The PDK used here is ASAP7 with modified .lib files: the timing, capacitance and power values were changed, while the .lef, .gds and wire RC files are unchanged. All results below are for the modified .lib, and differ from what the original PDK gives.

[src/rtl/uart_tx_sched_if.sv]
// Request/grant and uart_tx load bundle shared by the scheduler and its clients.
// master: scheduler side; slave: requesters plus the uart_tx load port.
interface uart_tx_sched_if #(
  parameter int unsigned N_REQ = 4,
  parameter int unsigned ID_W  = 2
);
  logic [N_REQ-1:0]   req_valid;
  logic [8*N_REQ-1:0] req_data;
  logic [N_REQ-1:0]   req_ready;
  logic               tx_ready;
  logic [7:0]         tx_data;
  logic [ID_W-1:0]    grant_id;
  logic               busy;

  modport master (
    input  req_valid, req_data,
    output req_ready, tx_ready, tx_data, grant_id, busy
  );

  modport slave (
    output req_valid, req_data,
    input  req_ready, tx_ready, tx_data, grant_id, busy
  );
endinterface

[src/rtl/uart_tx_sched.sv]
// Round-robin scheduler sharing one uart_tx among N_REQ byte requesters; after each
// grant it blocks further grants for a fixed frame time since uart_tx has no busy flag.
module uart_tx_sched #(
  parameter int unsigned N_REQ      = 4,
  parameter int unsigned ID_W       = 2,
  parameter int unsigned CLK_FREQ   = 50_000_000,
  parameter int unsigned BAUD       = 115200,
  parameter int unsigned FRAME_BITS = 10,
  parameter int unsigned GAP_CYC    = 2
) (
  input logic               sys_clk_50M,
  input logic               rst_n,
  uart_tx_sched_if.master   bus
);

  localparam int unsigned BIT_CYC   = CLK_FREQ / BAUD;
  localparam int unsigned FRAME_CYC = BIT_CYC * FRAME_BITS + GAP_CYC;
  localparam int unsigned CNT_W     = $clog2(FRAME_CYC);
  localparam logic [CNT_W-1:0] CntLast = CNT_W'(FRAME_CYC - 1);

  typedef enum logic [0:0] {StIdle, StWait} state_e;

  state_e             state_q;
  logic [CNT_W-1:0]   cnt_q;
  logic [ID_W-1:0]    last_grant_q;
  logic [N_REQ-1:0]   req_ready_q;
  logic               tx_ready_q;
  logic [7:0]         tx_data_q;
  logic [ID_W-1:0]    grant_id_q;
  logic               busy_q;

  logic [ID_W-1:0]    lo_id, hi_id, win_id;
  logic [7:0]         lo_byte, hi_byte, win_byte;
  logic               hi_found;

  // Lowest valid index above the last grant wins; otherwise wrap to the lowest valid index.
  always_comb begin
    lo_id    = '0;
    hi_id    = '0;
    lo_byte  = '0;
    hi_byte  = '0;
    hi_found = 1'b0;
    for (int i = int'(N_REQ) - 1; i >= 0; i--) begin
      if (bus.req_valid[i]) begin
        lo_id   = ID_W'(i);
        lo_byte = bus.req_data[8*i +: 8];
        if (i > int'(last_grant_q)) begin
          hi_id    = ID_W'(i);
          hi_byte  = bus.req_data[8*i +: 8];
          hi_found = 1'b1;
        end
      end
    end
    win_id   = hi_found ? hi_id : lo_id;
    win_byte = hi_found ? hi_byte : lo_byte;
  end

  always_ff @(posedge sys_clk_50M or negedge rst_n) begin
    if (!rst_n) begin
      state_q      <= StIdle;
      cnt_q        <= '0;
      last_grant_q <= ID_W'(N_REQ - 1);
      req_ready_q  <= '0;
      tx_ready_q   <= 1'b0;
      tx_data_q    <= '0;
      grant_id_q   <= '0;
      busy_q       <= 1'b0;
    end else begin
      unique case (state_q)
        StIdle: begin
          if (|bus.req_valid) begin
            state_q      <= StWait;
            cnt_q        <= '0;
            last_grant_q <= win_id;
            grant_id_q   <= win_id;
            tx_data_q    <= win_byte;
            req_ready_q  <= N_REQ'(1) << win_id;
            tx_ready_q   <= 1'b1;
            busy_q       <= 1'b1;
          end
        end
        StWait: begin
          req_ready_q <= '0;
          tx_ready_q  <= 1'b0;
          if (cnt_q == CntLast) begin
            state_q <= StIdle;
            busy_q  <= 1'b0;
          end else begin
            cnt_q <= cnt_q + 1'b1;
          end
        end
        default: state_q <= StIdle;
      endcase
    end
  end

  assign bus.req_ready = req_ready_q;
  assign bus.tx_ready  = tx_ready_q;
  assign bus.tx_data   = tx_data_q;
  assign bus.grant_id  = grant_id_q;
  assign bus.busy      = busy_q;

endmodule
[src/flat_wrapper.sv]
// flat-port wrapper written by rule: the top's interface ports become plain ports
module uart_tx_sched_flat 
#(
  parameter int unsigned N_REQ      = 4,
  parameter int unsigned ID_W       = 2,
  parameter int unsigned CLK_FREQ   = 50_000_000,
  parameter int unsigned BAUD       = 115200,
  parameter int unsigned FRAME_BITS = 10,
  parameter int unsigned GAP_CYC    = 2
)
  (sys_clk_50M, rst_n, bus_req_valid, bus_req_data, bus_req_ready, bus_tx_ready, bus_tx_data, bus_grant_id, bus_busy);
  uart_tx_sched_if #(.N_REQ(N_REQ), .ID_W(ID_W)) bus_i ();
  input logic sys_clk_50M;
  input logic rst_n;
  input wire logic [$bits(bus_i.req_valid)-1:0] bus_req_valid;
  input wire logic [$bits(bus_i.req_data)-1:0] bus_req_data;
  output wire logic [$bits(bus_i.req_ready)-1:0] bus_req_ready;
  output wire logic [$bits(bus_i.tx_ready)-1:0] bus_tx_ready;
  output wire logic [$bits(bus_i.tx_data)-1:0] bus_tx_data;
  output wire logic [$bits(bus_i.grant_id)-1:0] bus_grant_id;
  output wire logic [$bits(bus_i.busy)-1:0] bus_busy;
  assign bus_i.req_valid = bus_req_valid;
  assign bus_i.req_data = bus_req_data;
  assign bus_req_ready = bus_i.req_ready;
  assign bus_tx_ready = bus_i.tx_ready;
  assign bus_tx_data = bus_i.tx_data;
  assign bus_grant_id = bus_i.grant_id;
  assign bus_busy = bus_i.busy;
  uart_tx_sched #(.N_REQ(N_REQ), .ID_W(ID_W), .CLK_FREQ(CLK_FREQ), .BAUD(BAUD), .FRAME_BITS(FRAME_BITS), .GAP_CYC(GAP_CYC)) u_core (.sys_clk_50M(sys_clk_50M), .rst_n(rst_n), .bus(bus_i));
endmodule
[config.mk]
export PLATFORM = asap7
export DESIGN_NAME = uart_tx_sched_flat
export DESIGN_NICKNAME = d
export VERILOG_FILES = /design/src/rtl/uart_tx_sched_if.sv /design/src/rtl/uart_tx_sched.sv /design/src/flat_wrapper.sv
export SDC_FILE = /design/constraint.sdc
export NUM_CORES = 1
export LEC_CHECK = 0
export BUFFER_PORTS_ARGS = -buffer_cell BUFx2_ASAP7_75t_R
export CAP_MARGIN = 20
export CELL_PAD_IN_SITES_DETAIL_PLACEMENT = 1
export CELL_PAD_IN_SITES_GLOBAL_PLACEMENT = 1
export CORE_AREA = 2 2 10.9 11.1
export CORNER = TC
export DETAILED_ROUTE_END_ITERATION = 10
export DIE_AREA = 0 0 12.9 13.1
export PLACE_DENSITY = 0.84
export SETUP_SLACK_MARGIN = 20.0
export SLEW_MARGIN = 30
export SYNTH_ARGS = -nofsm -noshare
export SYNTH_HDL_FRONTEND = slang
export SYNTH_SLANG_ARGS = --single-unit
export TC_NLDM_LIB_FILES = /design/modified/asap7sc7p5t_AO_RVT_TT_nldm_211120.lib /design/modified/asap7sc7p5t_INVBUF_RVT_TT_nldm_220122.lib /design/modified/asap7sc7p5t_OA_RVT_TT_nldm_211120.lib /design/modified/asap7sc7p5t_SIMPLE_RVT_TT_nldm_211120.lib /design/modified/asap7sc7p5t_SEQ_RVT_TT_nldm_220123.lib
[constraint.sdc]
# times in ps, capacitances in fF
create_clock -name sys_clk_50M -period 535 [get_ports sys_clk_50M]
set_input_delay 53.5 -clock sys_clk_50M [delete_from_list [all_inputs] [get_ports sys_clk_50M]]
set_output_delay 53.5 -clock sys_clk_50M [all_outputs]
set_load 5 [all_outputs]
[asap7_excerpts/config.mk]
# Some lines of asap7/config.mk
# The design's config.mk overrides what is set with ?=.
export DONT_USE_CELLS          = *x1p*_ASAP7* *xp*_ASAP7*
export DONT_USE_CELLS          += SDF* ICG*
export MIN_ROUTING_LAYER       ?= M2
export MIN_CLK_ROUTING_LAYER   ?= M4
export MAX_ROUTING_LAYER       ?= M7
[asap7_excerpts/tech.lef]
# Some lines of asap7/lef/asap7_tech_1x_201209.lef
LAYER M2
  TYPE ROUTING ;
  DIRECTION HORIZONTAL ;
  WIDTH 0.018 ;
  PITCH 0.045 0.036 ;
END M2
LAYER M3
  TYPE ROUTING ;
  DIRECTION VERTICAL ;
  PITCH 0.036 ;
  WIDTH 0.018 ;
END M3
LAYER M4
  TYPE ROUTING ;
  DIRECTION HORIZONTAL ;
  PITCH 0.048 ;
  WIDTH 0.024 ;
END M4
LAYER M5
  TYPE ROUTING ;
  DIRECTION VERTICAL ;
  PITCH 0.048 ;
  WIDTH 0.024 ;
END M5
LAYER M6
  TYPE ROUTING ;
  DIRECTION HORIZONTAL ;
  PITCH 0.064 ;
  WIDTH 0.032 ;
END M6
LAYER M7
  TYPE ROUTING ;
  DIRECTION VERTICAL ;
  PITCH 0.064 ;
  WIDTH 0.032 ;
  TYPE ROUTING ;
  DIRECTION VERTICAL ;
END M7
# Some lines of asap7/lef/asap7sc7p5t_28_R_1x_220121a.lef
SITE asap7sc7p5t
  CLASS CORE ;
  SIZE 0.054 BY 0.270 ;
END asap7sc7p5t
[asap7_excerpts/setRC.tcl]
# Some lines of asap7/setRC.tcl
# Resistance in kohm and capacitance in fF, per um of wire. Final timing uses extracted values instead.
set_layer_rc -layer M2 -resistance 4.62311E-02 -capacitance 1.84542E-01
set_layer_rc -layer M3 -resistance 3.63251E-02 -capacitance 1.53955E-01
set_layer_rc -layer M4 -resistance 2.03083E-02 -capacitance 1.89434E-01
set_layer_rc -layer M5 -resistance 1.93005E-02 -capacitance 1.71593E-01
set_layer_rc -layer M6 -resistance 1.18619E-02 -capacitance 1.76146E-01
set_layer_rc -layer M7 -resistance 1.25311E-02 -capacitance 1.47030E-01
set_wire_rc -signal -resistance 3.23151E-02 -capacitance 1.73323E-01
set_wire_rc -clock -resistance 5.13971E-02 -capacitance 1.44549E-01
[asap7_excerpts/modified/cells.lib]
/* modified .lib: these are not the original PDK's values */
/* An excerpt, not the whole library; the values are the modified ones that the flow read. It holds,
   for a selection of cell families, the type with the most total area after synthesis (run 1). Some
   cells of the worst setup path after synthesis (run 1) are included. Delay tables are given for
   some arcs of that path, cut to the rows and columns near its slews and loads. Further tables are
   examples, with their first few index points only. Units and nominal conditions, the same in each
   file, are given once. Other cells, attributes and tables are omitted. */
/* /design/modified/asap7sc7p5t_AO_RVT_TT_nldm_211120.lib (modified) */
library (asap7sc7p5t_AO_RVT_TT_nldm_211120) {
  delay_model : table_lookup;
  capacitive_load_unit (1,ff);
  leakage_power_unit : "1pW";
  time_unit : "1ps";
  voltage_unit : "1V";
  input_threshold_pct_fall : 50;
  input_threshold_pct_rise : 50;
  nom_voltage : 0.7;
  output_threshold_pct_fall : 50;
  output_threshold_pct_rise : 50;
  slew_lower_threshold_pct_fall : 10;
  slew_lower_threshold_pct_rise : 10;
  slew_upper_threshold_pct_fall : 90;
  slew_upper_threshold_pct_rise : 90;
  lu_table_template (delay_template_7x7_x1) {
    variable_1 : input_net_transition;
    variable_2 : total_output_net_capacitance;
  }
  cell (AO21x1_ASAP7_75t_R) {
    area : 0.08748;
    leakage_power () {
      value : 257.226;
    }
    pin (Y) {
      direction : output;
      function : "(A1 * A2) + (B)";
      max_capacitance : 46.08;
    }
    pin (A1) {
      direction : input;
      capacitance : 0.617188;
      rise_capacitance : 0.617188;
      fall_capacitance : 0.607702;
    }
    pin (A2) {
      direction : input;
      capacitance : 0.632722;
      rise_capacitance : 0.632722;
      fall_capacitance : 0.632267;
    }
    pin (B) {
      direction : input;
      capacitance : 0.633518;
      rise_capacitance : 0.626606;
      fall_capacitance : 0.633518;
    }
  }
  cell (AO21x2_ASAP7_75t_R) {
    area : 0.10206;
    pin (Y) {
      direction : output;
      function : "(A1 * A2) + (B)";
      max_capacitance : 92.16;
      timing () {
        related_pin : "A2";
        timing_sense : positive_unate;
        timing_type : combinational;
        cell_rise (delay_template_7x7_x1) {
          index_1 ("5, 10, 20");
          index_2 ("1.44, 2.88");
          values ( \
            "24.5283, 28.9658", \
            "26.442, 30.8701", \
            "30.0985, 34.5932" \
          );
        }
      }
    }
    pin (A1) {
      direction : input;
      capacitance : 0.617536;
      rise_capacitance : 0.617536;
      fall_capacitance : 0.60913;
    }
    pin (A2) {
      direction : input;
      capacitance : 0.634698;
      rise_capacitance : 0.634698;
      fall_capacitance : 0.634252;
    }
    pin (B) {
      direction : input;
      capacitance : 0.635415;
      rise_capacitance : 0.627379;
      fall_capacitance : 0.635415;
    }
  }
}
/* /design/modified/asap7sc7p5t_INVBUF_RVT_TT_nldm_220122.lib (modified) */
library (asap7sc7p5t_INVBUF_RVT_TT_nldm_211120) {
  lu_table_template (delay_template_7x7_x1) {
    variable_1 : input_net_transition;
    variable_2 : total_output_net_capacitance;
  }
  cell (BUFx2_ASAP7_75t_R) {
    area : 0.0729;
    leakage_power () {
      value : 219.646;
    }
    pin (Y) {
      direction : output;
      function : "A";
      max_capacitance : 92.16;
    }
    pin (A) {
      direction : input;
      capacitance : 0.544965;
      rise_capacitance : 0.544965;
      fall_capacitance : 0.544915;
    }
  }
  cell (BUFx6f_ASAP7_75t_R) {
    area : 0.1458;
    pin (Y) {
      direction : output;
      function : "A";
      max_capacitance : 184.32;
      timing () {
        related_pin : "A";
        timing_sense : positive_unate;
        timing_type : combinational;
        cell_rise (delay_template_7x7_x1) {
          index_1 ("40, 80, 160");
          index_2 ("5.76, 11.52");
          values ( \
            "30.7255, 35.5704", \
            "38.5376, 43.4668", \
            "48.931, 54.1112" \
          );
        }
      }
    }
    pin (A) {
      direction : input;
      capacitance : 1.22693;
      rise_capacitance : 1.22572;
      fall_capacitance : 1.22693;
    }
  }
  cell (INVx1_ASAP7_75t_R) {
    area : 0.04374;
    leakage_power () {
      value : 60.3674;
    }
    pin (Y) {
      direction : output;
      function : "!A";
      max_capacitance : 46.08;
      timing () {
        related_pin : "A";
        timing_sense : negative_unate;
        timing_type : combinational;
        cell_rise (delay_template_7x7_x1) {
          index_1 ("5, 10, 20");
          index_2 ("0.72, 1.44");
          values ( \
            "9.25558, 13.1873", \
            "11.6571, 15.5653", \
            "15.5349, 20.4599" \
          );
        }
      }
    }
    pin (A) {
      direction : input;
      capacitance : 0.564134;
      rise_capacitance : 0.564134;
      fall_capacitance : 0.563879;
    }
  }
}
/* /design/modified/asap7sc7p5t_OA_RVT_TT_nldm_211120.lib (modified) */
library (asap7sc7p5t_OA_RVT_TT_nldm_211120) {
  lu_table_template (delay_template_7x7_x1) {
    variable_1 : input_net_transition;
    variable_2 : total_output_net_capacitance;
  }
  power_lut_template (power_template_7x7_x1) {
    variable_1 : input_transition_time;
    variable_2 : total_output_net_capacitance;
  }
  cell (OA211x2_ASAP7_75t_R) {
    area : 0.11664;
    leakage_power () {
      value : 207.564;
    }
    pin (Y) {
      direction : output;
      function : "(A1 * B * C) + (A2 * B * C)";
      max_capacitance : 92.16;
      internal_power () {
        related_pin : "C";
        when : "(!A1 * A2 * B)";
        rise_power (power_template_7x7_x1) {
          index_1 ("5, 10, 20");
          index_2 ("1.44, 2.88, 5.76");
          values ( \
            "0.127716, 0.131911, 0.137271", \
            "0.126378, 0.130668, 0.136396", \
            "0.125425, 0.129386, 0.13477" \
          );
        }
      }
    }
    pin (A1) {
      direction : input;
      capacitance : 0.566187;
      rise_capacitance : 0.560423;
      fall_capacitance : 0.566187;
    }
    pin (A2) {
      direction : input;
      capacitance : 0.599613;
      rise_capacitance : 0.599315;
      fall_capacitance : 0.599613;
    }
    pin (B) {
      direction : input;
      capacitance : 0.456822;
      rise_capacitance : 0.456822;
      fall_capacitance : 0.449557;
    }
    pin (C) {
      direction : input;
      capacitance : 0.469167;
      rise_capacitance : 0.469167;
      fall_capacitance : 0.459193;
    }
  }
  cell (OAI21x1_ASAP7_75t_R) {
    area : 0.11664;
    pin (Y) {
      direction : output;
      function : "(!A1 * !A2) + (!B)";
      max_capacitance : 46.08;
      timing () {
        related_pin : "A2";
        timing_sense : negative_unate;
        timing_type : combinational;
        cell_rise (delay_template_7x7_x1) {
          index_1 ("10, 20, 40");
          index_2 ("2.88, 5.76, 11.52");
          values ( \
            "17.5594, 27.2897, 46.6806", \
            "19.8848, 29.6237, 48.985", \
            "24.2802, 34.2735, 53.7951" \
          );
        }
      }
    }
    pin (A1) {
      direction : input;
      capacitance : 1.29038;
      rise_capacitance : 1.29038;
      fall_capacitance : 1.27258;
    }
    pin (A2) {
      direction : input;
      capacitance : 1.1049;
      rise_capacitance : 1.1049;
      fall_capacitance : 1.10481;
    }
    pin (B) {
      direction : input;
      capacitance : 1.4508;
      rise_capacitance : 1.44832;
      fall_capacitance : 1.4508;
    }
  }
}
/* /design/modified/asap7sc7p5t_SIMPLE_RVT_TT_nldm_211120.lib (modified) */
library (asap7sc7p5t_SIMPLE_RVT_TT_nldm_211120) {
  lu_table_template (delay_template_7x7_x1) {
    variable_1 : input_net_transition;
    variable_2 : total_output_net_capacitance;
  }
  power_lut_template (power_template_7x7_x1) {
    variable_1 : input_transition_time;
    variable_2 : total_output_net_capacitance;
  }
  cell (AND3x1_ASAP7_75t_R) {
    area : 0.08748;
    leakage_power () {
      value : 166.254;
    }
    pin (Y) {
      direction : output;
      function : "(A * B * C)";
      max_capacitance : 46.08;
      timing () {
        related_pin : "A";
        timing_sense : positive_unate;
        timing_type : combinational;
        cell_rise (delay_template_7x7_x1) {
          index_1 ("5, 10");
          index_2 ("0.72, 1.44");
          values ( \
            "29.5693, 34.6756", \
            "31.3187, 36.4887" \
          );
        }
      }
    }
    pin (A) {
      direction : input;
      capacitance : 0.607448;
      rise_capacitance : 0.606775;
      fall_capacitance : 0.607448;
    }
    pin (B) {
      direction : input;
      capacitance : 0.569605;
      rise_capacitance : 0.569605;
      fall_capacitance : 0.557334;
    }
    pin (C) {
      direction : input;
      capacitance : 0.568859;
      rise_capacitance : 0.568859;
      fall_capacitance : 0.555455;
    }
  }
  cell (NAND2x1_ASAP7_75t_R) {
    area : 0.08748;
    leakage_power () {
      value : 183.383;
    }
    pin (Y) {
      direction : output;
      function : "(!A) + (!B)";
      max_capacitance : 46.08;
      timing () {
        related_pin : "A";
        timing_sense : negative_unate;
        timing_type : combinational;
        cell_rise (delay_template_7x7_x1) {
          index_1 ("5, 10");
          index_2 ("0.72, 1.44, 2.88");
          values ( \
            "15.6694, 20.1454, 28.8754", \
            "18.2597, 22.8825, 31.5835" \
          );
        }
      }
      internal_power () {
        related_pin : "B";
        rise_power (power_template_7x7_x1) {
          index_1 ("5, 10, 20");
          index_2 ("0.72, 1.44, 2.88");
          values ( \
            "0.172567, 0.179431, 0.184991", \
            "0.165778, 0.171156, 0.177377", \
            "0.159062, 0.163154, 0.169353" \
          );
        }
      }
    }
    pin (A) {
      direction : input;
      capacitance : 1.0793;
      rise_capacitance : 1.0793;
      fall_capacitance : 1.03983;
    }
    pin (B) {
      direction : input;
      capacitance : 1.07946;
      rise_capacitance : 1.07784;
      fall_capacitance : 1.07946;
    }
  }
  cell (NOR2x1_ASAP7_75t_R) {
    area : 0.08748;
    leakage_power () {
      value : 164.946;
    }
    pin (Y) {
      direction : output;
      function : "(!A * !B)";
      max_capacitance : 46.08;
      timing () {
        related_pin : "A";
        timing_sense : negative_unate;
        timing_type : combinational;
        cell_rise (delay_template_7x7_x1) {
          index_1 ("5, 10, 20");
          index_2 ("0.72, 1.44");
          values ( \
            "11.3953, 14.84", \
            "13.2414, 16.7134", \
            "16.1725, 20.0359" \
          );
        }
      }
    }
    pin (A) {
      direction : input;
      capacitance : 0.871183;
      rise_capacitance : 0.838456;
      fall_capacitance : 0.871183;
    }
    pin (B) {
      direction : input;
      capacitance : 0.884947;
      rise_capacitance : 0.884947;
      fall_capacitance : 0.882798;
    }
  }
  cell (OR4x1_ASAP7_75t_R) {
    area : 0.10206;
    leakage_power () {
      value : 97.7096;
    }
    pin (Y) {
      direction : output;
      function : "(A) + (B) + (C) + (D)";
      max_capacitance : 46.08;
    }
    pin (A) {
      direction : input;
      capacitance : 0.655793;
      rise_capacitance : 0.655793;
      fall_capacitance : 0.651748;
    }
    pin (B) {
      direction : input;
      capacitance : 0.60704;
      rise_capacitance : 0.595181;
      fall_capacitance : 0.60704;
    }
    pin (C) {
      direction : input;
      capacitance : 0.602555;
      rise_capacitance : 0.590732;
      fall_capacitance : 0.602555;
    }
    pin (D) {
      direction : input;
      capacitance : 0.623955;
      rise_capacitance : 0.610271;
      fall_capacitance : 0.623955;
    }
  }
  cell (OR4x2_ASAP7_75t_R) {
    area : 0.11664;
    pin (Y) {
      direction : output;
      function : "(A) + (B) + (C) + (D)";
      max_capacitance : 92.16;
      timing () {
        related_pin : "A";
        timing_sense : positive_unate;
        timing_type : combinational;
        cell_fall (delay_template_7x7_x1) {
          index_1 ("40, 80, 160");
          index_2 ("2.88, 5.76");
          values ( \
            "86.8605, 98.7411", \
            "104.253, 116.159", \
            "129.598, 141.819" \
          );
        }
      }
    }
    pin (A) {
      direction : input;
      capacitance : 0.653677;
      rise_capacitance : 0.653677;
      fall_capacitance : 0.652561;
    }
    pin (B) {
      direction : input;
      capacitance : 0.606735;
      rise_capacitance : 0.593844;
      fall_capacitance : 0.606735;
    }
    pin (C) {
      direction : input;
      capacitance : 0.603156;
      rise_capacitance : 0.59064;
      fall_capacitance : 0.603156;
    }
    pin (D) {
      direction : input;
      capacitance : 0.622312;
      rise_capacitance : 0.608779;
      fall_capacitance : 0.622312;
    }
  }
  cell (TIEHIx1_ASAP7_75t_R) {
    area : 0.04374;
    leakage_power () {
      value : 2.02548;
    }
    pin (H) {
      direction : output;
      function : "1";
    }
  }
  cell (XNOR2x2_ASAP7_75t_R) {
    area : 0.16038;
    leakage_power () {
      value : 506.189;
    }
    pin (Y) {
      direction : output;
      function : "(A * B) + (!A * !B)";
      max_capacitance : 92.16;
      timing () {
        related_pin : "A";
        timing_sense : positive_unate;
        timing_type : combinational;
        when : "B";
        cell_rise (delay_template_7x7_x1) {
          index_1 ("5, 10, 20");
          index_2 ("1.44, 2.88");
          values ( \
            "22.3441, 26.115", \
            "23.5222, 27.2926", \
            "25.8161, 29.574" \
          );
        }
      }
    }
    pin (A) {
      direction : input;
      capacitance : 0.836483;
      rise_capacitance : 0.832818;
      fall_capacitance : 0.836483;
    }
    pin (B) {
      direction : input;
      capacitance : 0.808699;
      rise_capacitance : 0.808699;
      fall_capacitance : 0.718762;
    }
  }
}
/* /design/modified/asap7sc7p5t_SEQ_RVT_TT_nldm_220123.lib (modified) */
library (asap7sc7p5t_SEQ_RVT_TT_nldm_220123) {
  lu_table_template (delay_template_7x7) {
    variable_1 : input_net_transition;
    variable_2 : total_output_net_capacitance;
  }
  power_lut_template (passive_power_template_7x1) {
    variable_1 : input_transition_time;
  }
  cell (DFFASRHQNx1_ASAP7_75t_R) {
    area : 0.37908;
    leakage_power () {
      value : 305.868;
    }
    pin (QN) {
      direction : output;
      function : "IQN";
      max_capacitance : 46.08;
      timing () {
        related_pin : "CLK";
        timing_sense : non_unate;
        timing_type : rising_edge;
        cell_fall (delay_template_7x7) {
          index_1 ("5, 10");
          index_2 ("1.44, 2.88, 5.76");
          values ( \
            "66.2716, 76.6264, 91.9356", \
            "68.238, 78.5978, 93.9069" \
          );
        }
      }
    }
    pin (CLK) {
      direction : input;
      capacitance : 0.518447;
      rise_capacitance : 0.518447;
      fall_capacitance : 0.516428;
      internal_power () {
        when : "(!D * !RESETN * !SETN * !QN)";
        rise_power (passive_power_template_7x1) {
          index_1 ("5, 10");
          values ( \
            "0.218951, 0.216569" \
          );
        }
      }
    }
    pin (D) {
      direction : input;
      capacitance : 0.62908;
      rise_capacitance : 0.62908;
      fall_capacitance : 0.625806;
    }
    pin (RESETN) {
      direction : input;
      capacitance : 0.828565;
      rise_capacitance : 0.828565;
      fall_capacitance : 0.825803;
    }
    pin (SETN) {
      direction : input;
      capacitance : 1.20898;
      rise_capacitance : 1.20651;
      fall_capacitance : 1.20898;
    }
    ff (IQN,IQNN) {
      clear : "!SETN";
      clocked_on : "CLK";
      next_state : "!D";
      preset : "!RESETN";
    }
  }
}
# results with the modified .lib
After elaboration in Yosys (flattened, before gate mapping)
Cells that the tools add are included.
- $add $sub $neg: 1
- $lt $le $gt $ge: 3
- eq/ne operators: 4
- shift-type cells: 1
- muxes and demuxes: 40
- bitwise operators: 1
- reduce and logical (&&, ||, !) cells: 4
- operators by type and width (operator ; count):
    2-to-1 mux 8 bit ; 11
    2-to-1 mux 13 bit ; 2
    one-hot mux 13 bit (2 select lines) ; 1
    2-to-1 mux 2 bit ; 11
    adder 13 x 1 -> 13 bit (second input constant) ; 1
    == test 13 bit (second input constant) ; 1
    2-to-1 mux 1 bit ; 10
    one-hot mux 4 bit (2 select lines) ; 1
    one-hot mux 1 bit (2 select lines) ; 3
    AND reduction 2 bit ; 3
    > comparator 2 bit (first input constant) ; 2
    2-to-1 mux 4 bit ; 1
    inequality test 2 bit (second input constant) ; 2
    OR reduction 4 bit ; 1
    left shift 1 x 2 -> 4 bit (first input constant) ; 1
    > comparator 1 x 2 -> 1 bit (first input constant) ; 1
    inequality test 2 x 1 -> 1 bit (second input constant) ; 1
    inverter 1 bit ; 1
- register bits: 32
- bits of input ports: 38
- output and inout bits: 16
- word-level logic and storage cells: 62

Longest topological paths before layout
Gate-level depths: netlist (run 1).
- word-level depth: 11
- gate-level depth with buffers: 8
- mapped depth without buffers: 6

Worst setup path after synthesis (run 1)
Ideal clock, no wire load.
- path type: reg-to-reg
- start point: register u_core.cnt_q[4]
- end point: register u_core.cnt_q[10]
- setup time: 22.4 ps
- arrival time: 381.7 ps
- data required time: 512.6 ps
- slack: 131.0 ps
- cell stages (with the launch flop): 7
- buffers on the path: 1
- period minus slack after synthesis: 404.0 ps
- path through: DFFASRHQNx1 -> OR4x2 -> OR5x1 -> OAI21x1 -> BUFx6f -> OA21x2 -> AO21x2
- word-level cells in the longest chain between the ends: 3
- elaborated cells on any way between the ends: 6
- those cells by class: 1 x add/sub; 2 x eq/ne; 2 x mux; 1 x reduce/logical
- ends and longest elaborated chain (element ; RTL line ; RTL):
    start: declaration ; uart_tx_sched.sv:24 ; logic [CNT_W-1:0] cnt_q;
    start signal: assignment ; uart_tx_sched.sv:89 ; cnt_q <= cnt_q + 1'b1;
    adder 13 x 1 -> 13 bit or == test 13 bit (tied branches) ; uart_tx_sched.sv:89, uart_tx_sched.sv:85 ;
    2-to-1 mux 13 bit or inequality test 2 bit (tied branches) ; - ;
    one-hot mux 13 bit (2 select lines) or AND reduction 2 bit (tied branches) ; - ;
Several ways; a longest one is shown, not always the timed one. The select of a mux whose other input is x is not followed.
A chain may end at the register's enable or synchronous reset.

Final worst setup path (run 1)
- start point: register u_core.cnt_q[4]
- end point: register u_core.cnt_q[12]
Same word-level chain as after synthesis.

The excerpt's cells in the synthesized netlist (run 1)
- instances and area (library cell ; count ; area of all instances (um2)):
    DFFASRHQNx1 ; 32 ; 12.131
    NAND2x1 ; 30 ; 2.624
    OA211x2 ; 19 ; 2.216
    INVx1 ; 39 ; 1.706
    AND3x1 ; 14 ; 1.225
    AO21x1 ; 13 ; 1.137
    OR4x1 ; 11 ; 1.123
    NOR2x1 ; 12 ; 1.050
    BUFx2 ; 13 ; 0.948
    OAI21x1 ; 6 ; 0.700
    XNOR2x2 ; 2 ; 0.321
    BUFx6f ; 2 ; 0.292
    OR4x2 ; 2 ; 0.233
    AO21x2 ; 1 ; 0.102
    TIEHIx1 ; 1 ; 0.044
    types not in the excerpt (21) ; 62 ; 7.217
    total ; 259 ; 33.067

Slew, load and delay along the worst setup path after synthesis (run 1)
Ideal clock, no wire load.
- path type: reg-to-reg
- clock arrival at the launching flip-flop: 0.0 ps
- arcs (library cell ; timing arc ; edge in and out ; slew at the input (ps) ; load (fF) ; arc delay (ps)):
    DFFASRHQNx1 ; CLK -> QN ; rise -> fall ; 0.0 ; 3.63 ; 78.6
    OR4x2 ; A -> Y ; fall -> fall ; 48.9 ; 4.43 ; 97.1
    OR5x1 ; E -> Y ; fall -> fall ; 45.5 ; 1.78 ; 94.3
    OAI21x1 ; A2 -> Y ; fall -> rise ; 39.3 ; 5.20 ; 32.2
    BUFx6f ; A -> Y ; rise -> rise ; 49.0 ; 8.60 ; 34.9
    OA21x2 ; A1 -> Y ; rise -> rise ; 20.3 ; 0.63 ; 20.8
    AO21x2 ; A2 -> Y ; rise -> rise ; 9.4 ; 0.63 ; 23.7
- arrival time: 381.7 ps
- data required time: 512.6 ps
- slack: 131.0 ps

# results with the modified .lib
==> results.md, run 1 <==
* Status: complete, no violations
* Vias after detailed routing at ~2600
* Period utilization at 88.7%
* Ys async rst share at 100%
* Adder-cell share of the synthesized area at 0%
* Crit-path max FO at 14
* P per Cell Area at between 4000 and 5000 nW/um^2
* Final count of hold timing violations at 0
* Worst skew pair latency at 61 ps
* Clock transition at path regs at around 40 ps
* Yosys warning total at 1
* Share of cells above drive strength 1 at between 30% and 40%
* CP arrival at 511 ps
* HP Class: primary input to asynchronous set/reset pin
* Die ar. at roughly 170 sq um
* DP Wirelength at around 650 um
* Final non-filler cell total at ~400
* CTS tree: done
* Core area at around 80 sq um
* Worst clock skew at ~6.7 ps
* I/O pin total at 54
* First DRT Iteration DRCs at 94
* Final GP Congestion at roughly 0.56
* Xor-xnor portion of the synthesized cell area at 0.970%
* Die Y at ~13 um
* Post-Syn Instances at roughly 260
* R2r startpoint: u_core.cnt_q[4]
* Prevailing post-synth register cell: DFFASRHQNx1
* M3 wire len at between 300 and 400 um
* Htree depth at 2
* Antenna cells at 0
* Clock buffer count from CTS at 5
* Slew Limit Fails at 0
* Final setup violating endpoints at 0
* GRT overflow at 0
* M4 Wirelength at just under 80 um
* R2r endpoint: u_core.cnt_q[12]
* CP max stage cell: OR4x2
* Port Buffers at between 50 and 60
* Cell Area, Synth at between 30 and 40 sq um
* Largest net degree at the start of global routing at 27
* Peak Freq at approximately 2100 MHz
* Routed len/inst at about 1.9 um
* Post-synth cell types at 36
* Drt total wl at around 780 um
* Hold bufs inserted after CTS at 1
* First-pass GRT wire length at 1270 um
* GRT Overall Usage at just under 6%
* Tightest Pin Transition at about 160 ps
* Vias in the first global route at about 2500
* Flops & latches, synth at 32
* Main combinational cell family by area after synthesis: compound AO/OA/AOI/OAI gates
* Post-synth top cells: 39 x INVx1, 32 x DFFASRHQNx1, 30 x NAND2x1
* Critical Path End Type: flop
* Total power draw at between 150 and 200 uW
* CP peak stage delay at slightly above 100 ps
* Initial core utilization at a little over two fifths
* Seq/Total Area, Yosys at a little under two fifths
* Max transition margin at between 40% and 50%
* Post-CTS Setup Inserts at 0
* Clock Path Buffers at 2
* CP required at 571 ps
* WL M2 at slightly below 300 um
* Setup TNS at 0 ps
* Complex-gate fraction of the synthesized area at 26.5%
* Worst VDD drop at 0.00110 V
* Placed Cells at approximately 400
* Routed vias/inst at roughly 6.5
* CTS Root Cell: BUFx2
* Die Width at 12.9 um
* Synth Area per Inst at 0.128 sq um
* Max Cap Viol at 0
* Drt pass-1 iters at 2
* CTS Sinks at 32
* R2r setup slk at roughly 60 ps
* Static leakage at 0.0413 uW
* Synth top area cells: DFFASRHQNx1 37%, NAND2x1 7.9%, OA211x2 6.7%
* Fillers at about 570
* Fin util at between 50% and 60%
* CP Launch Type: flop
* RSZ-0062 raised after global routing: no
* Worst path cell trace: OR4x2, OR5x1, OAI21x1, INVx4, AO21x1, AOI21x1
* Drc violations at 0
* R2R cell count at 6
* Post-synthesis simple-gate area fraction at 25.6%
* Crit path kind: flop to flop
* Area Overhead vs Synth at 20.2%
* Post-synth top area share at roughly 37%
* Final min period at approximately 470 ps
* CTS resizes at 0
* Hold slack at approximately 13 ps
* Final net count at around 380
* Rows at 33
* Largest area contributor in the netlist: DFFASRHQNx1
* Most instantiated library cell after synthesis: INVx1
* Detail Route Antenna Nets at 0
## state kept, by name, indices dropped and copies added, names as in the netlist
signal / flops
u_core.cnt_q: 13
u_core.bus.tx_data: 8
u_core.bus.req_ready: 4
u_core.bus.grant_id: 2
u_core.last_grant_q: 2
u_core.bus.busy: 1
u_core.bus.tx_ready: 1
u_core.state_q: 1
## cell usage in the layout (no fill, tap or decap), drive strengths merged
master,synthesis,layout
AO221,2,2
AOI22,7,7
OR2,6,6
NOR2,12,12
INV,40,41
BUF,18,65
AND2,5,5
OA21,8,8
AO22,2,2
OR5,2,2
OAI21,6,6
OA211,19,19
XNOR2,2,2
AOI21,3,3
AND5,1,1
OAI22,4,4
AO21,14,14
OR3,6,6
AND3,14,14
AO32,8,8
DFFASRHQN,32,32
NAND3,1,1
NAND2,30,30
TIEHI,1,32
NOR3,1,1
OA22,1,1
AOI221,1,1
OR4,13,13
## worst max-delay path, delay by kind of cell, from the launching register on
kind / cells / cell delay, ps
AND/OR/NAND/NOR: 2 / 202
AO/OA/AOI/OAI: 3 / 118
flip-flops: 1 / 95
buffers and inverters: 1 / 29
## per-stage QoR
| step | instance area, sq um | setup slack (ps) |
|---|---|---|
| 6_report | 39.7 | 60.3 |
| 5_1_grt | 39.7 | 53.1 |
| 4_1_cts | 39.7 | 63.8 |
| 3_5_place_dp | 39.0 | 76.3 |
| 3_3_place_gp | 39.0 | 86.5 |
| 2_1_floorplan | 34.4 | 131 |
## metal layers
metal | track usage, % | part of all wire, %
M7 | 0 | 0
M6 | 0 | 0
M5 | 2.06 | 4.1
M4 | 2.92 | 10
M3 | 11.7 | 49
M2 | 11.6 | 37
## cell families after synthesis
logic type,count (synthesis)
other,1
AND/OR/NAND/NOR,91
XOR/XNOR,2
flip-flops,32
AO/OA/AOI/OAI,75
buffers and inverters,58
## where the power goes
part	total, uW	internal (uW)	switching, uW	leakage [uW]
clock	37.9	11.0	26.9	0.00103
sequential	70.0	57.0	13.1	0.00573
combinational	52.1	19.2	32.9	0.0346
## cell type report
type                            count  area [sq um]  area share, %
Sequential cell                    32          12.1           30.5
Timing Repair Buffer               58          4.29           10.8
Tap cell                           66          1.92           4.84
Multi-Input combinational cell    168          17.5           44.1
Tie cell                           32          1.40           3.52
Clock inverter                      1         0.102          0.257
Inverter                           40          1.79           4.51
Clock buffer                        7         0.554           1.39
## worst max-delay path by stage
stage	startpoint	endpoint	slack (ps)	depth (start not counted)
2_1_floorplan	u_core.cnt_q[4]	u_core.cnt_q[10]	131	6
3_3_place_gp	u_core.cnt_q[4]	u_core.cnt_q[12]	86	6
3_5_place_dp	u_core.cnt_q[4]	u_core.cnt_q[12]	76	6
4_1_cts	u_core.cnt_q[4]	u_core.cnt_q[12]	64	6
5_1_grt	u_core.cnt_q[4]	u_core.cnt_q[12]	53	6
6_report	u_core.cnt_q[4]	u_core.cnt_q[12]	60	6
No activity file was read; power rests on OpenSTA's default activity.
==> inputs of run 2 (changes only) <==
--- a/config.mk
+++ b/config.mk
@@ -5,14 +5,15 @@
 export SDC_FILE = /design/constraint.sdc
 export NUM_CORES = 1
 export LEC_CHECK = 0
+export ABC_AREA = 1
 export BUFFER_PORTS_ARGS = -buffer_cell BUFx2_ASAP7_75t_R
 export CAP_MARGIN = 20
 export CELL_PAD_IN_SITES_DETAIL_PLACEMENT = 1
 export CELL_PAD_IN_SITES_GLOBAL_PLACEMENT = 1
-export CORE_AREA = 2 2 10.9 11.1
+export CORE_AREA = 2 2 11.5 11.7
 export CORNER = TC
 export DETAILED_ROUTE_END_ITERATION = 10
-export DIE_AREA = 0 0 12.9 13.1
+export DIE_AREA = 0 0 13.5 13.7
 export PLACE_DENSITY = 0.84
 export SETUP_SLACK_MARGIN = 20.0
 export SLEW_MARGIN = 30
# results with the modified .lib
==> run 2 against run 1 <==
  * First-iteration DRC count fell by 50%
  * Worst hold slack got worse by 0.76 ps
  * Core utilization rose by 0.51 points
  * Critical endpoint is now u_core.bus.req_ready[0]
  * Via count rose by 8.0%
  * Worst setup slack improved by 50 ps
  * Sequential cell count did not move
==> results.md, run 2 <==
* Final non-filler cell total at around 460
* Max FFs per register at 13
* Die Y at 13.7 um
* Post-synth top area share at 31.4%
* Worst skew pair latency at around 61 ps
* Largest area contributor in the netlist: DFFASRHQNx1
* Clock transition at path regs at 40 ps
* Drc violations at 0
* Vias after detailed routing at roughly 2800
* Drt pass-1 iters at 2
* Most instantiated library cell after synthesis: INVx1
* Initial core utilization at a little over two fifths
* Total power draw at 196 uW
* Cell Area, Synth at 38.6 sq um
* Most frequent cells in the layout: 58 x BUFx2, 53 x INVx1, 49 x OAI21x1, 32 x DFFASRHQNx1, 32 x TIEHIx1
* CP peak stage delay at ~130 ps
* Detail Route Antenna Nets at 0
* Htree depth at 2
* Status: complete, no violations
* GRT overflow at 0
* Hold slack at ~12 ps
* CTS resizes at 0
* First-pass GRT wire length at between 1000 and 1500 um
* Tightest Pin Transition at between 150 and 200 ps
* Hold bufs inserted after CTS at 0
* CTS Sinks at 32
* Period utilization at roughly four fifths
* Core area at around 89 sq um
* WL M2 at approximately 310 um
* CP required at about 600 ps
* Area Overhead vs Synth at 17.7%
* M4 Wirelength at 69 um
* Max Cap Viol at 0
* CP Launch Type: flop
* Prevailing post-synth register cell: DFFASRHQNx1
* Worst clock skew at 6.37 ps
* Routed vias/inst at between 6 and 7
* Seq/Total Area, Yosys at between 30% and 40%
* First DRT Iteration DRCs at 47
* Synth top area cells: DFFASRHQNx1 31%, OAI21x1 15%, OA21x2 6.6%
* Die ar. at about 180 sq um
* Flops & latches, synth at 32
* Commonest non-fill, non-tap cell in the layout: BUFx2
* Post-synth top cells: 53 x INVx1, 49 x OAI21x1, 32 x DFFASRHQNx1
* Clock buffer count from CTS at 5
* Die Width at approximately 14 um
* M3 wire len at 434 um
* Final GP Congestion at 0.564
* Slew Limit Fails at 0
* Rows at 35
* Synth Area per Inst at ~0.12 sq um
* Placed Cells at 454
* Clock Path Buffers at 2
* RSZ-0062 raised after global routing: no
* Crit path max-delay family: buffers and inverters
* GRT Overall Usage at about 5.9%
* Post-CTS Setup Inserts at 0
* CTS Root Cell: BUFx2
* Share of cells above drive strength 1 at about 33%
* Largest net degree at the start of global routing at 33
* Critical Path End Type: flop
* Fin util at about half
* Post-Syn Instances at between 300 and 400
* Port Buffers at 53
* Worst path cell trace: INVx5, AO21x2, INVx2, NAND2x1, OAI22x1
* CTS tree: done
* Final setup violating endpoints at 0
* Post-synth cell types at 33
* I/O pin total at 54
* Static leakage at slightly below 0.05 uW
* Largest register by flop count: u_core.cnt_q
* CP max stage cell: DFFASRHQNx1
* Peak Freq at about 2400 MHz
* P per Cell Area at about 4300 nW/um^2
* DP Wirelength at approximately 720 um
* Worst VDD drop at roughly 0.0013 V
* Max transition margin at 41.0%
* Antenna cells at 0
* Final min period at roughly 420 ps
* Routed len/inst at approximately 1.9 um
* Final net count at between 400 and 500
* Yosys warning total at 1
* Crit path kind: flop to flop
* Drt total wl at between 800 and 900 um
* HP Class: primary input to asynchronous set/reset pin
* CP arrival at approximately 480 ps
* Bufs and invs on worst path at 2
* Ys async rst share at 100%
* Final count of hold timing violations at 0
* Vias in the first global route at 2915
* Setup TNS at 0 ps
* Crit-path max FO at 14
run 2: worst paths after layout:
path,from,endpoint,cells past startpoint,slack [ps]
max,u_core.state_q,u_core.bus.req_ready[0],5,110
min,rst_n,u_core.bus.tx_data[7],1,12
max reg2reg,u_core.state_q,u_core.bus.req_ready[0],5,110
min reg2reg,u_core.bus.req_ready[3],u_core.bus.req_ready[3],1,61
max in group asynchronous,rst_n,u_core.last_grant_q[0],1,424
min in group sys_clk_50M,bus_req_data[5],u_core.bus.tx_data[5],4,24
run 2: layout make-up:
class | instances | area (sq um)
sequential | 32 | 12.1
fill | 672 | 43.4
clock buffer | 7 | 0.598
inverter | 66 | 3.25
multi-input combinational | 201 | 22.1
tap | 70 | 2.04
tie | 32 | 1.40
clock inverter | 1 | 0.0875
timing repair buffer | 53 | 3.86
run 2: kinds of logic (layout without fill, tap and decap cells):
kind of cell,after synthesis,in the layout,synth area share [%]
buf+inv,76,127,11.3
flops,32,32,31.4
simple gates,86,86,23.7
xor+xnor,4,4,1.66
compound gates,111,111,31.8
other cells,1,32,0.113
run 2: metal layers:
layer / track usage [%] / share of wire [%] / vias to the layer above
M4: 1.94 / 7.9 / 44
M6: 0 / 0 / 0
M7: 0 / 0 / -
M1: - / - / 1129
M3: 12.0 / 50 / 134
M2: 12.0 / 36 / 1536
M5: 2.63 / 6.4 / 0
run 2: power breakdown:
| group | leakage (uW) | total (uW) | switching (uW) | internal [uW] |
|---|---|---|---|---|
| Clock | 0.00111 | 38.7 | 26.8 | 11.9 |
| Combinational | 0.0415 | 83.6 | 56.7 | 26.8 |
| Sequential | 0.00566 | 73.3 | 16.4 | 56.9 |
run 2: metrics by stage:
| stage | setup slack (ps) | instance area (sq um) |
|---|---|---|
| global route | 91.8 | 45.4 |
| finish | 110 | 45.4 |
| global placement | 126 | 44.7 |
| floorplan | 235 | 40.0 |
| detailed placement | 119 | 44.7 |
| CTS | 113 | 45.4 |
